### src/rtl/mmio_pkg.sv
// Shared definitions for the MMIO router: FSM encoding and the default peripheral address map.
package mmio_pkg;

    localparam logic [1:0] IDLE   = 2'd0;
    localparam logic [1:0] ACCESS = 2'd1;
    localparam logic [1:0] DONE   = 2'd2;

    typedef enum logic [1:0] {
        StIdle   = IDLE,
        StAccess = ACCESS,
        StDone   = DONE
    } state_e;

    // Data memory is the catch-all region, so it carries a zero mask and never hits by decode.
    localparam logic [31:0] DMEM_BASE   = 32'h0000_0000;
    localparam logic [31:0] DMEM_MASK   = 32'h0000_0000;
    localparam logic [31:0] VGA_BASE    = 32'h1081_0000;
    localparam logic [31:0] VGA_DATA    = 32'h1081_0004;
    localparam logic [31:0] VGA_MASK    = 32'hFFFF_FFF8;
    localparam logic [31:0] SEG7_BASE   = 32'h1001_0000;
    localparam logic [31:0] SEG7_MASK   = 32'hFFFF_FFF0;
    localparam logic [31:0] SWITCH_BASE = 32'h1001_0010;
    localparam logic [31:0] SWITCH_MASK = 32'hFFFF_FFFC;

endpackage

### src/rtl/mmio_if.sv
// CPU data-port bus: request, strobes, address/data, and the registered completion path.
interface mmio_if #(
    parameter int unsigned ADDR_W = 32,
    parameter int unsigned DATA_W = 32
) ();

    logic              m_cs;
    logic              m_we;
    logic              m_re;
    logic [ADDR_W-1:0] m_addr;
    logic [DATA_W-1:0] m_wdata;
    logic [DATA_W-1:0] m_rdata;
    logic              m_ready;

    modport master (
        output m_cs, m_we, m_re, m_addr, m_wdata,
        input  m_rdata, m_ready
    );

    modport slave (
        input  m_cs, m_we, m_re, m_addr, m_wdata,
        output m_rdata, m_ready
    );

endinterface

### src/rtl/mmio_decode.sv
// Combinational base/mask priority matcher; returns the lowest hitting slot or the default slot.
module mmio_decode #(
    parameter int unsigned                  N_SLAVES      = 4,
    parameter int unsigned                  ADDR_W        = 32,
    parameter logic [N_SLAVES*ADDR_W-1:0]   BASE          = '0,
    parameter logic [N_SLAVES*ADDR_W-1:0]   MASK          = '0,
    parameter int unsigned                  DEFAULT_SLAVE = 0
) (
    input  logic [ADDR_W-1:0]           addr,
    output logic [$clog2(N_SLAVES)-1:0] sel
);

    localparam int unsigned SEL_W = $clog2(N_SLAVES);

    // Scan from the top down so the lowest matching index is the one that sticks.
    always_comb begin
        sel = SEL_W'(DEFAULT_SLAVE);
        for (int i = int'(N_SLAVES) - 1; i >= 0; i--) begin
            if (i != int'(DEFAULT_SLAVE) &&
                MASK[i*ADDR_W +: ADDR_W] != '0 &&
                (addr & MASK[i*ADDR_W +: ADDR_W]) == BASE[i*ADDR_W +: ADDR_W]) begin
                sel = SEL_W'(i);
            end
        end
    end

endmodule

### src/rtl/mmio_router.sv
// Routes CPU accesses to one of N_SLAVES peripherals with a ready handshake, bounded wait
// states and a sticky timeout error record.
module mmio_router
    import mmio_pkg::*;
#(
    parameter int unsigned                N_SLAVES      = 4,
    parameter int unsigned                ADDR_W        = 32,
    parameter int unsigned                DATA_W        = 32,
    parameter logic [N_SLAVES*ADDR_W-1:0] BASE          = {32'h0, SEG7_BASE, VGA_BASE, DMEM_BASE},
    parameter logic [N_SLAVES*ADDR_W-1:0] MASK          = {32'h0, SEG7_MASK, VGA_MASK, DMEM_MASK},
    parameter int unsigned                DEFAULT_SLAVE = 0,
    parameter int unsigned                TIMEOUT       = 15
) (
    input  logic                       clk,
    input  logic                       rst_n,
    mmio_if.slave                      cpu,
    output logic [N_SLAVES-1:0]        s_cs,
    output logic                       s_we,
    output logic                       s_re,
    output logic [ADDR_W-1:0]          s_addr,
    output logic [DATA_W-1:0]          s_wdata,
    input  logic [N_SLAVES*DATA_W-1:0] s_rdata,
    input  logic [N_SLAVES-1:0]        s_ready,
    output logic                       err,
    output logic [ADDR_W-1:0]          err_addr,
    input  logic                       err_clr
);

    localparam int unsigned SEL_W = $clog2(N_SLAVES);
    localparam int unsigned CNT_W = $clog2(TIMEOUT + 1);

    state_e             state;
    logic [SEL_W-1:0]   sel;
    logic [SEL_W-1:0]   dec_sel;
    logic [CNT_W-1:0]   cnt;
    logic [DATA_W-1:0]  rdata_q;
    logic               ready_q;
    logic               req;
    logic               rdy;
    logic               cnt_max;
    logic               timeout_hit;
    logic [DATA_W-1:0]  rdata_sel;

    mmio_decode #(
        .N_SLAVES      (N_SLAVES),
        .ADDR_W        (ADDR_W),
        .BASE          (BASE),
        .MASK          (MASK),
        .DEFAULT_SLAVE (DEFAULT_SLAVE)
    ) u_decode (
        .addr (cpu.m_addr),
        .sel  (dec_sel)
    );

    assign req         = cpu.m_cs & (cpu.m_we | cpu.m_re);
    assign rdy         = s_ready[sel];
    assign rdata_sel   = s_rdata[sel*DATA_W +: DATA_W];
    assign cnt_max     = (cnt == CNT_W'(TIMEOUT));
    assign timeout_hit = (state == StAccess) && !rdy && cnt_max;

    assign cpu.m_rdata = rdata_q;
    assign cpu.m_ready = ready_q;

    always_ff @(posedge clk or negedge rst_n) begin
        if (!rst_n) begin
            state    <= StIdle;
            sel      <= '0;
            cnt      <= '0;
            s_cs     <= '0;
            s_we     <= 1'b0;
            s_re     <= 1'b0;
            s_addr   <= '0;
            s_wdata  <= '0;
            rdata_q  <= '0;
            ready_q  <= 1'b0;
            err      <= 1'b0;
            err_addr <= '0;
        end else begin
            ready_q <= 1'b0;
            case (state)
                StIdle: begin
                    if (req) begin
                        sel     <= dec_sel;
                        s_cs    <= N_SLAVES'(1) << dec_sel;
                        s_we    <= cpu.m_we;
                        // A combined strobe is treated as a pure write.
                        s_re    <= cpu.m_re & ~cpu.m_we;
                        s_addr  <= cpu.m_addr;
                        s_wdata <= cpu.m_wdata;
                        cnt     <= '0;
                        state   <= StAccess;
                    end
                end
                StAccess: begin
                    if (rdy) begin
                        if (s_re) begin
                            rdata_q <= rdata_sel;
                        end
                        s_cs    <= '0;
                        ready_q <= 1'b1;
                        state   <= StDone;
                    end else if (cnt_max) begin
                        rdata_q <= '0;
                        s_cs    <= '0;
                        ready_q <= 1'b1;
                        state   <= StDone;
                    end else begin
                        cnt <= cnt + 1'b1;
                    end
                end
                StDone: begin
                    state <= StIdle;
                end
                default: begin
                    state <= StIdle;
                end
            endcase

            // A fresh timeout takes priority over a coincident clear.
            if (timeout_hit && (!err || err_clr)) begin
                err      <= 1'b1;
                err_addr <= s_addr;
            end else if (err_clr) begin
                err      <= 1'b0;
                err_addr <= '0;
            end
        end
    end

endmodule

### src/flat_wrapper.sv
// flat-port wrapper written by rule: the top's interface ports become plain ports
module mmio_router_flat import mmio_pkg::*;
#(
    parameter int unsigned                N_SLAVES      = 4,
    parameter int unsigned                ADDR_W        = 32,
    parameter int unsigned                DATA_W        = 32,
    parameter logic [N_SLAVES*ADDR_W-1:0] BASE          = {32'h0, SEG7_BASE, VGA_BASE, DMEM_BASE},
    parameter logic [N_SLAVES*ADDR_W-1:0] MASK          = {32'h0, SEG7_MASK, VGA_MASK, DMEM_MASK},
    parameter int unsigned                DEFAULT_SLAVE = 0,
    parameter int unsigned                TIMEOUT       = 15
)
  (clk, rst_n, s_cs, s_we, s_re, s_addr, s_wdata, s_rdata, s_ready, err, err_addr, err_clr, cpu_m_cs, cpu_m_we, cpu_m_re, cpu_m_addr, cpu_m_wdata, cpu_m_rdata, cpu_m_ready);
  mmio_if #(.ADDR_W(ADDR_W), .DATA_W(DATA_W)) cpu_i ();
  input  logic clk;
  input  logic rst_n;
  output logic [N_SLAVES-1:0] s_cs;
  output logic s_we;
  output logic s_re;
  output logic [ADDR_W-1:0] s_addr;
  output logic [DATA_W-1:0] s_wdata;
  input  logic [N_SLAVES*DATA_W-1:0] s_rdata;
  input  logic [N_SLAVES-1:0] s_ready;
  output logic err;
  output logic [ADDR_W-1:0] err_addr;
  input  logic err_clr;
  input wire logic [$bits(cpu_i.m_cs)-1:0] cpu_m_cs;
  input wire logic [$bits(cpu_i.m_we)-1:0] cpu_m_we;
  input wire logic [$bits(cpu_i.m_re)-1:0] cpu_m_re;
  input wire logic [$bits(cpu_i.m_addr)-1:0] cpu_m_addr;
  input wire logic [$bits(cpu_i.m_wdata)-1:0] cpu_m_wdata;
  output wire logic [$bits(cpu_i.m_rdata)-1:0] cpu_m_rdata;
  output wire logic [$bits(cpu_i.m_ready)-1:0] cpu_m_ready;
  assign cpu_i.m_cs = cpu_m_cs;
  assign cpu_i.m_we = cpu_m_we;
  assign cpu_i.m_re = cpu_m_re;
  assign cpu_i.m_addr = cpu_m_addr;
  assign cpu_i.m_wdata = cpu_m_wdata;
  assign cpu_m_rdata = cpu_i.m_rdata;
  assign cpu_m_ready = cpu_i.m_ready;
  mmio_router #(.N_SLAVES(N_SLAVES), .ADDR_W(ADDR_W), .DATA_W(DATA_W), .BASE(BASE), .MASK(MASK), .DEFAULT_SLAVE(DEFAULT_SLAVE), .TIMEOUT(TIMEOUT)) u_core (.clk(clk), .rst_n(rst_n), .cpu(cpu_i), .s_cs(s_cs), .s_we(s_we), .s_re(s_re), .s_addr(s_addr), .s_wdata(s_wdata), .s_rdata(s_rdata), .s_ready(s_ready), .err(err), .err_addr(err_addr), .err_clr(err_clr));
endmodule
### config.mk
export PLATFORM = asap7
export DESIGN_NAME = mmio_router_flat
export DESIGN_NICKNAME = d
export VERILOG_FILES = /design/src/rtl/mmio_pkg.sv /design/src/rtl/mmio_if.sv /design/src/rtl/mmio_decode.sv /design/src/rtl/mmio_router.sv /design/src/flat_wrapper.sv
export SDC_FILE = /design/constraint.sdc
export NUM_CORES = 1
export LEC_CHECK = 0
export ABC_AREA = 1
export BUFFER_PORTS_ARGS = -buffer_cell BUFx3_ASAP7_75t_R
export CORE_ASPECT_RATIO = 0.7
export CORE_MARGIN = 1
export CORE_UTILIZATION = 45
export CORNER = TC
export DETAILED_ROUTE_END_ITERATION = 10
export GPL_TIMING_DRIVEN = 0
export PLACE_DENSITY = 0.77
export SLEW_MARGIN = 40
export SYNTH_ARGS = -nofsm -noshare
export SYNTH_HDL_FRONTEND = slang
export SYNTH_HIERARCHICAL = 1
export SYNTH_MINIMUM_KEEP_SIZE = 0
export SYNTH_SLANG_ARGS = --single-unit
### constraint.sdc
# times in ps, capacitances in fF
create_clock -name clk -period 360 [get_ports clk]
set_input_delay 0 -clock clk [delete_from_list [all_inputs] [get_ports clk]]
set_output_delay 0 -clock clk [all_outputs]
set_load 0.5 [all_outputs]
==> out/results.txt, run 1 <==
The run finished with clean final reports. The logs give 86 ps for the clock latency of the later-clocked register in the worst-skew pair and 12.8% for the combined global-route utilization of all metal layers. The number of standard cells after synthesis is 955, and the worst-case clock buffer depth is 2. The number of hold violations in the final report is 0, and the fraction of registers with async set/reset is 100%. After layout, the minimum clock period comes to 348 ps. Of all nets on the critical path, the largest fanout is 10. The cell sitting at the root of the clock tree is a BUFx4. Area growth from synthesis to final layout: 64.3%. For this run, global-route usage on M2 was measured as 29.6%. Entering global routing, the biggest net connects 65 pins. The category of the worst setup path capture point was a flop. The logs give 0 for the remaining design rule violation count and 3.96% for the M4 demand-to-capacity share in global routing. The clock-pin slew of the registers on the worst-case setup and hold paths came out at 18 ps. The first detailed-routing pass took 4 iterations. The repair_antennas step left the layout with diodes totalling 0. The run gives 0 as the number of endpoints failing setup at the final stage.

The critical path goes through BUFx6f, INVx2, BUFx3, BUFx2, OAI21x1, AOI21x1, BUFx2, OA21x2, BUFx2, NAND2x1, BUFx2, NAND2x1. The floorplan step defined a core boundary enclosing 272 um2. The height of the die came out at 15.9 um.

The buffers inserted during post-CTS setup optimization is 0, and the transition time at the pin with the least slew margin is 113 ps. The netlist uses 22 different library cells. At the worst endpoint, the required time is 425 ps.

The routed design uses 449 um of M4 wire. The leading cell type by number of instances after synthesis was INVx1. For the first-pass GRT wire length, the log shows 5640 um. The final count of pins violating max slew is 0, and the die area is 347 um2. The number of buffers inserted by port buffering is 337, and the worst ir drop on vdd is 3.95 mV.

The critical path contains buffers and inverters numbering 7 combined. In the final layout, the share of cells above drive strength 1 is 49.0%. The utilization of the core after routing is 74.8%. For this design, the slowest cell found on the critical path is DFFASRHQNx1.

The logs give 2.88 GHz for the fmax and 1256 for the number of filler cells placed in the layout. For this design the ratio of total power to cell area is 11100 nW/um2. For this run, the slowest stage of the critical path takes 65 ps. The family with the most delay on the worst path is buffers and inverters. Max-cap violations in this run came to 0.

In the final design database the tool counted 2127 nets. The post-synthesis instance area was 124 um2; the mean number of vias per cell was 6.23. Biggest area consumer among synthesized cells: DFFASRHQNx1. In this run the count of I/O pins placed on the die edge is 338. The number of storage elements in the synthesis netlist works out to 144.

For this block, wires on M2 add up to 1350 um. For the final routed database, the setup TNS stands at 0 ps. The detailed-route wire length per cell was 1.93 um; the weighted congestion reported at the end of routability-driven placement was 0.592.

Row generation in the floorplan step produced 51 rows. Ranked by total cell area, the synthesized netlist is headed by DFFASRHQNx1 (44%), OAI21x1 (10%), INVx1 (7.6%). The worst setup path is of the flop to flop kind. In this design, the critical path's most frequently occurring cell is BUFx2. The routed layout has 12703 vias.

Global routing used 24.3% of the available M3 tracks. The first routing iteration left 244 violations. Most used routing layer in global routing: M2. The tools report the Yosys warning count as 34.

The tree built by TritonCTS fans out to 144 sinks. The run gives 2630 um as the total half-perimeter wirelength after legalization and detailed placement. Setup repair after global routing left no endpoint under its margin. TritonCTS built the clock tree. In this run the horizontal extent of the chip is 21.8 um. The fraction of the cycle the final worst path needs was 96.5%; the register area share after synthesis was 44.0%. Between clock sinks in the finished design, the worst skew comes to 6.57 ps. The average size of a mapped cell came out at 0.130 um2. The top-area cell type share of the netlist area is 44.0%, and the antenna violation net count after detailed routing is 0. The via count of the first global-routing pass was 11330.

The primary flip-flop cell chosen by synthesis mapping is DFFASRHQNx1. The path class of the lowest-slack min-delay path is primary input to flop. The routed design uses 1910 um of M3 wire. For the endpoint arrival time on the critical path, the log shows 412 ps. The nature of the critical path startpoint is a flop. Once the floorplan was initialized, standard cells occupied 45.5% of the core.

The H-tree was split into 4 levels. The setup check on the worst reg-to-reg path leaves a slack of 12 ps. After global routing the overflow that remains totals 0.

The final wirelength came out at 3940 um. TritonCTS created 17 clock buffers. In this run the tightest slew margin relative to its limit is 64.7%. The run gives 171 nW as the leakage power summed over all cells. By count the netlist is led by INVx1 (216), DFFASRHQNx1 (144), OAI21x1 (110).
worst reg2reg max path, stage delays in order, from the launching register on:
cell and delay, ps:
DFFASRHQNx1 65, BUFx6f 30, INVx2 19, BUFx3 32, BUFx2 46, OAI21x1 22, AOI21x1 16, BUFx2 21
OA21x2 20, BUFx2 19, NAND2x1 9, BUFx2 20, NAND2x1 10
final timing paths:
| path | startpoint | end | depth (start not counted) |
|---|---|---|---|
| worst min-delay path | cpu_m_we | u_core/s_we$_DFFE_PN0P_ | 7 |
| min in group asynchronous | rst_n | u_core/cpu.m_rdata[31]$_DFFE_PN0P_ | 7 |
| worst max register to register | u_core/sel[0]$_DFFE_PN0P_ | u_core/cpu.m_rdata[20]$_DFFE_PN0P_ | 12 |
| worst max-delay path | u_core/sel[0]$_DFFE_PN0P_ | u_core/cpu.m_rdata[20]$_DFFE_PN0P_ | 12 |
| worst min register to register | u_core/s_addr[3]$_DFFE_PN0P_ | u_core/err_addr[3]$_DFFE_PN0P_ | 1 |
| max in group asynchronous | rst_n | u_core/s_addr[20]$_DFFE_PN0P_ | 9 |
report_power, final:
group	switching, mW	leakage, nW	total [mW]	internal [mW]
Clock	0.224	6.97	0.444	0.220
Sequential	0.131	22.7	0.747	0.615
Combinational	0.472	141	1.06	0.588
final cells by class:
class | instances | area, um2 | area share, %
flip-flops and latches | 144 | 54.6 | 26.8
inverters | 221 | 9.74 | 4.78
repair buffers | 808 | 64.9 | 31.9
clock buffers | 17 | 3.37 | 1.65
multi-input cells | 531 | 54.6 | 26.8
plain buffers | 58 | 4.94 | 2.43
clock inverters | 15 | 2.19 | 1.07
tie cells | 144 | 6.30 | 3.09
well taps | 102 | 2.97 | 1.46
per-stage QoR:
stage	hold WS, ps	total power, mW	cell area (um2)	worst slack, ps	cells
3_5_place_dp	7.54	1.60	164	55.1	1539
3_3_place_gp	23.2	1.58	163	61.0	1537
4_1_cts	-29.7	2.20	192	18.9	1890
2_1_floorplan	-21.2	1.22	130	91.0	1098
5_1_grt	-0.347	2.33	204	3.00	2040
6_report	2.32	2.25	204	12.5	2040
per-layer routing:
| layer | up-vias | part of all wire [%] |
|---|---|---|
| M7 | - | 0 |
| M6 | 0 | 0 |
| M5 | 0 | 6.1 |
| M4 | 237 | 11 |
| M3 | 991 | 48 |
| M2 | 6726 | 34 |
| M1 | 4749 | - |
layout by cell type (no fill, tap or decap), drive strengths merged:
master	synthesis	final
OR2	2	2
NAND3	1	1
DFFASRHQN	144	144
BUF	58	883
XNOR2	1	1
AOI21	75	75
NAND2	98	98
AND2	5	5
NOR2	100	100
AO21	69	69
OAI22	32	32
OA21	33	33
INV	221	233
OAI21	110	110
CKINVDC	0	3
AND3	5	5
TIEHI	1	144
repair_timing:
| action | CTS | global route |
|---|---|---|
| hold buffers | 319 | 148 |
| hold endpoints to repair | 284 | 85 |
| gates resized for setup | 0 | 0 |
cell families after synthesis:
kind of cell	share of synthesized area, %
AND/OR/NAND/NOR	15.2
XOR/XNOR	0.129
AO/OA/AOI/OAI	28.8
flip-flops	44.0
other	0.0353
buffers and inverters	11.8
registers in the layout, indices dropped and copies added (netlist names), 2 cells and up:
signal,cells
u_core/state,2
u_core/sel,2
u_core/err_addr,32
u_core/cnt,4
u_core/s_addr,32
u_core/s_cs,4
u_core/s_wdata,32
u_core/cpu.m_rdata,32
No activity file was read; power rests on OpenSTA's default activity.
==> run 2, diff against run 1 <==
- CTS_BUF_LIST: default -> BUFx8_ASAP7_75t_R
==> out/results.txt, run 2 (same netlist as run 1, synthesis figures left out) <==
In this run the static leakage power is 156 nW. The run gives 0.793 mW as the power spent charging and discharging nets. Count of pins on the block boundary: 338. The fraction of the cycle the final worst path needs is 91.2%. Clock tree synthesis selected as its root buffer the cell BUFx8. Combined global-route utilization of all metal layers: 12.6%. The share of layout cells above drive strength 1 is 44.2%. The routed design has 3590 um of wire.

The flow ran to the end, and the final reports show no timing, DRC or antenna violations. The routed design uses 394 um of M4 wire. The area growth from synthesis to final layout works out to 54.2%. Hold timing on the final database bottoms out at a slack of 1.27 ps. The cell area after layout is 191 um2.

The detailed router put a total of 1320 um of wire on M2. The clock share of power came out at 18.6%. The worst setup path is launched from a flop. In this run, placement finished with an instance count of 1539. The number of clock buffers added by TritonCTS is 17.

The run gives 0 as the reported max-cap violation count. The antenna cell count is 0, and the transition time at the pin with the least slew margin is 127 ps. The worst ir drop on vdd is 4.17 mV. The logs give 2630 um for the total half-perimeter wirelength after legalization and detailed placement and 60.5% for the normalized max-slew margin. During placement, the flow inserted port buffers numbering 337.

Routability-driven placement finished with a final weighted congestion of 0.592. The die covers 347 um2. Category of the critical setup timing path: flop to flop. The initial cell density of the core was 45.5%; the maximum clock skew at final layout was 4.43 ps.

The power per cell area works out to 11300 nW/um2. Setup total negative slack: 0 ps. The core region is 272 um2. The first global-routing pass estimated 5610 um of wire.

The count of nets left with antenna violations once routing finished came out at 0. The number of hold violations in the final report was 0; the fmax was 3.05 GHz. For the final count of pins violating max slew, the log shows 0. The logs give 2 for the worst-case clock buffer depth and 1610 um for the total length of routed M3 wires. The path class of the lowest-slack min-delay path is primary input to flop.

The count of H-tree levels built during CTS was 4. The logs give 51 for the number of cell rows and 3 for the length of the first detailed-routing pass in iterations. The switching part of the total was 36.8%; the buffers inserted during post-CTS setup optimization was 0. The via count of the first global-routing pass is 11325, and the remaining design rule violation count is 0. The number of filler cells placed in the layout was 1397. The worst setup path is captured at a flop. The internal portion of the total power is 1.36 mW. The post-layout instance count excluding filler cells was 1874; the data required time of the critical path was 405 ps. For this block, the initial DRC count from the detailed router was 188.

The peak fanout along the critical path was 10. Setup repair after global routing left no endpoint under its margin. The mean number of vias per cell is 6.21, and the TritonCTS sink count is 144. Leaving out fill and tap cells, the most frequent cells in the layout are BUFx3 (349), BUFx2 (337), INVx1 (216). The maximum number of pins on one net before global-route repair is 65.

The clock-pin slew of the registers on the worst-case setup and hold paths works out to 20 ps. The worst hold path was traced through 6 stages. Setup violations remaining at the end of the flow were counted as 0. For the endpoint arrival time on the critical path, the log shows 374 ps. The number of vias after detailed routing was 11640; the height of the die was 15.9 um. For this run, the post-layout net count is 1961. The number of cells on the worst reg-to-reg path is 11. The library cell used most frequently in the layout, excluding fill and tap cells, is BUFx3. Measured along the x axis, the die boundary spans 21.8 um.

Sequential cells burn 34.4% of the power. Global-route congestion overflow total: 0. The combinational share of power was 47.0%; the detailed-route wire length per cell was 1.91 um.

The completed layout was analyzed and its total power is 2.16 mW. For the clock latency of the later-clocked register in the worst-skew pair, the log shows 64 ps. TritonCTS built the clock tree.

The placed instances occupy a cell area of 164 um2. The minimum clock period came out at 328 ps.
run 2: area by class of cell:
type,count,area [um2],share of cell area (%)
inverters,221,9.74,5.09
repair buffers,642,52.8,27.6
clock buffers,17,2.97,1.56
flip-flops and latches,144,54.6,28.6
clock inverters,15,2.19,1.14
tie cells,144,6.30,3.29
multi-input cells,531,54.6,28.6
well taps,102,2.97,1.56
plain buffers,58,4.94,2.59
run 2: power groups by stage:
stage	Sequential [mW]	Clock, mW	Combinational [mW]
2_1_floorplan	0.735	0	0.486
3_5_place_dp	0.750	0	0.847
4_1_cts	0.741	0.404	1.00
6_report	0.742	0.401	1.01
3_3_place_gp	0.748	0	0.834
5_1_grt	0.751	0.419	1.06
run 2: metal layers:
layer / track usage (%) / up-vias
M4: 4.06 / 247
M2: 29.2 / 6100
M3: 23.9 / 874
M7: 0 / -
M6: 0 / 0
M1: - / 4417
M5: 5.27 / 2
run 2: path summary, 6_finish.rpt:
path	from	endpoint	slack, ps
min reg2reg	u_core/s_addr[3]$_DFFE_PN0P_	u_core/err_addr[3]$_DFFE_PN0P_	57
max	u_core/sel[0]$_DFFE_PN0P_	u_core/cpu.m_rdata[20]$_DFFE_PN0P_	32
min	err_clr	u_core/err_addr[0]$_DFFE_PN0P_	1
min in group asynchronous	rst_n	u_core/cpu.m_rdata[25]$_DFFE_PN0P_	16
max in group asynchronous	rst_n	u_core/s_addr[20]$_DFFE_PN0P_	244
max reg2reg	u_core/sel[0]$_DFFE_PN0P_	u_core/cpu.m_rdata[20]$_DFFE_PN0P_	32
run 2: timing repair:
item,4_1_cts,5_1_grt
resized for setup,0,0
hold buffers,299,2
endpoints found under the hold margin,245,5
run 2: worst max-delay path, stage by stage, from the launching register on:
cell and delay, ps:
DFFASRHQNx1 66, BUFx6f 30, INVx2 17, BUFx3 31, BUFx2 45, OAI21x1 19
AOI21x1 16, BUFx2 21, OA21x2 20, BUFx2 18, NAND2x1 10, NAND2x1 12
run 2: metrics by stage:
| stage | util [%] | setup slack [ps] |
|---|---|---|
| floorplan | - | 91.0 |
| global placement | 59.8 | 61.0 |
| detailed placement | 60.1 | 55.1 |
| CTS | 70.0 | 36.2 |
| global route | 70.2 | 21.2 |
| finish | 70.2 | 31.7 |
==> run 3, diff against run 2 <==
- REMOVE_ABC_BUFFERS: default -> 1
==> out/results.txt, run 3 (same netlist as run 1, synthesis figures left out) <==
The root buffer cell chosen for the clock tree is BUFx8. STA classifies the critical path endpoint as a flop. The fraction of the cycle the final worst path needs was 97.2%. For this run, design rule violations remaining after detail routing come to 0. The top cell types in the final layout, fill and taps aside, are BUFx3 (346), BUFx2 (303), INVx1 (218). The number of buffers inserted by port buffering was 337; the wire length on M2 was 1190 um.

Across all layers, the routed design uses 11768 vias. The cell repeated most along the worst path is BUFx6f. At the pin with the least slew margin, the transition time is 153 ps. VDD sags by at most 4.46 mV. The via count of the first global-routing pass was 11274; the weighted congestion reported at the end of routability-driven placement was 0.557.

The family with the most delay on the worst path is buffers and inverters. Setup repair after global routing could not meet its margin everywhere. The number of cell rows came out at 51. The M4 layer wire length in the routed design was 596 um.

Combined global-route utilization of all metal layers: 12.7%. In this run, the combinational gates consume 48.5% of the power. The run gives 2 as the worst-case clock buffer depth.

The floorplan step defined a die boundary enclosing 347 um2. The reported max-cap violation count is 0. Detailed placement finished with a half-perimeter wire length of 2550 um.

Counting the buffers created by CTS gives 17. The first global-routing pass estimated 5620 um of wire. The peak fanout along the critical path is 10. The logs give 2.21 mW for the overall power and 0 for the final count of pins violating max slew. From left edge to right edge, the die measures 21.8 um. Counting the fill cells in the layout gives 1206. The final wirelength was 3760 um. The run finished with clean final reports. The clock arrives with 5.23 ps of skew. Global routing consumed, on the M2 layer, 27.1% of the routing resources. The maximum number of pins on one net before global-route repair is 60.

The most used routing layer in global routing is M2. TritonCTS sink count: 144. Relative to the synthesized area, the layout overhead comes to 58.9%. In the final layout, flip-flops and latches occupy 54.6 um2. The worst path in the final design needs a cycle of 350 ps, including I/O delays and setup. For the antenna cell count, the log shows 0. After clock tree synthesis, the clock-pin slew on the worst setup and hold paths is 18 ps.

The count of pins on the block boundary was 338. The share of layout cells above drive strength 1 works out to 44.7%. The category of the critical setup timing path was flop to flop. In this run the worst hold path is classified as primary input to flop. Dividing total power by cell area gives a power density of 11200 nW/um2. At the worst endpoint, the required time is 405 ps. TritonCTS built the clock tree. The logs give 55.0 um2 for the area taken by multi-input logic gates and 6.59% for the M4 demand-to-capacity share in global routing.

Internal power comes to 1.40 mW. For this run, the detailed router's first-pass iteration total came to 4. The analysis attributes to cell leakage a power of 171 nW. The H-tree generated during clock tree synthesis spans 4 levels.

The detailed-route wire length per cell works out to 1.99 um. For the worst setup path, the data arrival time is 395 ps. The worst setup path is launched from a flop. The height of the die was 15.9 um.

The initial utilization of the core area, before any placement, comes to 45.5%. Among all stages on the critical path, the largest delay is contributed by DFFASRHQNx1. The logs give 17.7% for the clock share of power and 0 ps for the setup total negative slack. For the global-route M3 utilization, the log shows 25.6%. The power spent charging and discharging nets was 0.810 mW; the clock latency of the later-clocked register in the worst-skew pair was 64 ps.

The worst pin sits at a relative slew slack of 52.1%. The most frequent standard cell in the layout excluding fill and tap cells was BUFx3. The delay contributed by the slowest stage of the critical path came out at 67 ps.

The antenna violation net count after detailed routing came out at 0. For the number of hold violations in the final report, the log shows 0. The global-route congestion overflow total is 0. The mean number of vias per cell is 6.22. The switching part of the total was 36.7%; the number of endpoints failing setup at the final stage was 0. The run gives 208 as the number of violations reported at the end of detailed-routing iteration 0. After the last flow step, the layout net total stands at 1978.

The count of buffering cells on the critical path with inverters included came out at 7. After detailed routing, the M3 layer carries 1840 um of wire. The core footprint is 272 um2, and the fmax is 2.86 GHz.

Walking the worst path, the cells encountered are NAND2x1, NOR2x1, BUFx6f, BUFx6f, BUFx6f, BUFx6f, BUFx6f, BUFx3, NOR2x1, AO21x1, BUFx2. Sequential cells account for 33.8% of the total power.
run 3: changes by cell type in the layout (fill, tap and decap cells not counted), moves of 2 or more:
cell    previous run  this run
BUFx3            349       346
BUFx4              3         0
BUFx6f             6        47
INVx1            216       218
BUFx2            337       303
BUFx4f             0        11
run 3: through the flow:
step / utilization, % / area, um2 / cells / hold WS (ps) / setup WS (ps)
6_report: 72.4 / 197 / 1891 / 2.19 / 10.2
3_5_place_dp: 61.7 / 168 / 1543 / 7.91 / -94.6
2_1_floorplan: - / 125 / 1040 / -21.2 / -697
4_1_cts: 71.9 / 196 / 1884 / 1.12 / 0.0922
5_1_grt: 72.4 / 197 / 1891 / 0.0221 / -0.439
3_3_place_gp: 58.0 / 158 / 1479 / 23.3 / -889
run 3: layout make-up:
type	instances	share of cell area, %
multi-input combinational	532	27.9
tap	102	1.51
inverter	221	5.03
timing repair buffer	716	32.1
tie	144	3.20
clock buffer	17	1.51
clock inverter	15	1.01
sequential	144	27.7
run 3: metal layers:
| layer | share of wire, % | up-vias |
|---|---|---|
| M7 | 0 | - |
| M6 | 0 | 0 |
| M5 | 3.9 | 0 |
| M4 | 16 | 171 |
| M3 | 49 | 992 |
| M2 | 32 | 6153 |
| M1 | - | 4452 |
run 3: power groups by stage:
stage | clock [mW] | combinational [mW] | sequential [mW]
finish | 0.391 | 1.07 | 0.746
global route | 0.408 | 1.12 | 0.754
CTS | 0.389 | 1.04 | 0.741
detailed placement | 0 | 0.889 | 0.751
global placement | 0 | 0.851 | 0.747
floorplan | 0 | 0.491 | 0.734
run 3: timing repair:
action / 4_1_cts / 5_1_grt
gates cloned: 1 / 0
hold buffers: 300 / 3
setup buffers: 9 / 2
resized for setup: 8 / 6
hold endpoints to repair: 255 / 6
pin swaps: 3 / 2
endpoints found under the setup margin: 63 / 25
run 3: path summary, 6_finish.rpt:
path	from	end	slack, ps	cells past startpoint
worst max-delay path	u_core/state[0]$_DFFE_PN0P_	u_core/s_wdata[3]$_DFFE_PN0P_	10	11
worst min register to register	u_core/s_we$_DFFE_PN0P_	u_core/s_we$_DFFE_PN0P_	57	1
worst min-delay path	cpu_m_cs	u_core/s_we$_DFFE_PN0P_	2	5
worst max register to register	u_core/state[0]$_DFFE_PN0P_	u_core/s_wdata[3]$_DFFE_PN0P_	10	11
min in group asynchronous	rst_n	u_core/err_addr[26]$_DFFE_PN0P_	15	6
max in group asynchronous	rst_n	u_core/cpu.m_rdata[25]$_DFFE_PN0P_	222	8
run 3: worst min-delay path, cell delays in order:
cell and delay (ps):
BUFx3 14, OAI21x1 6, NOR2x1 20, INVx1 27, AOI21x1 13
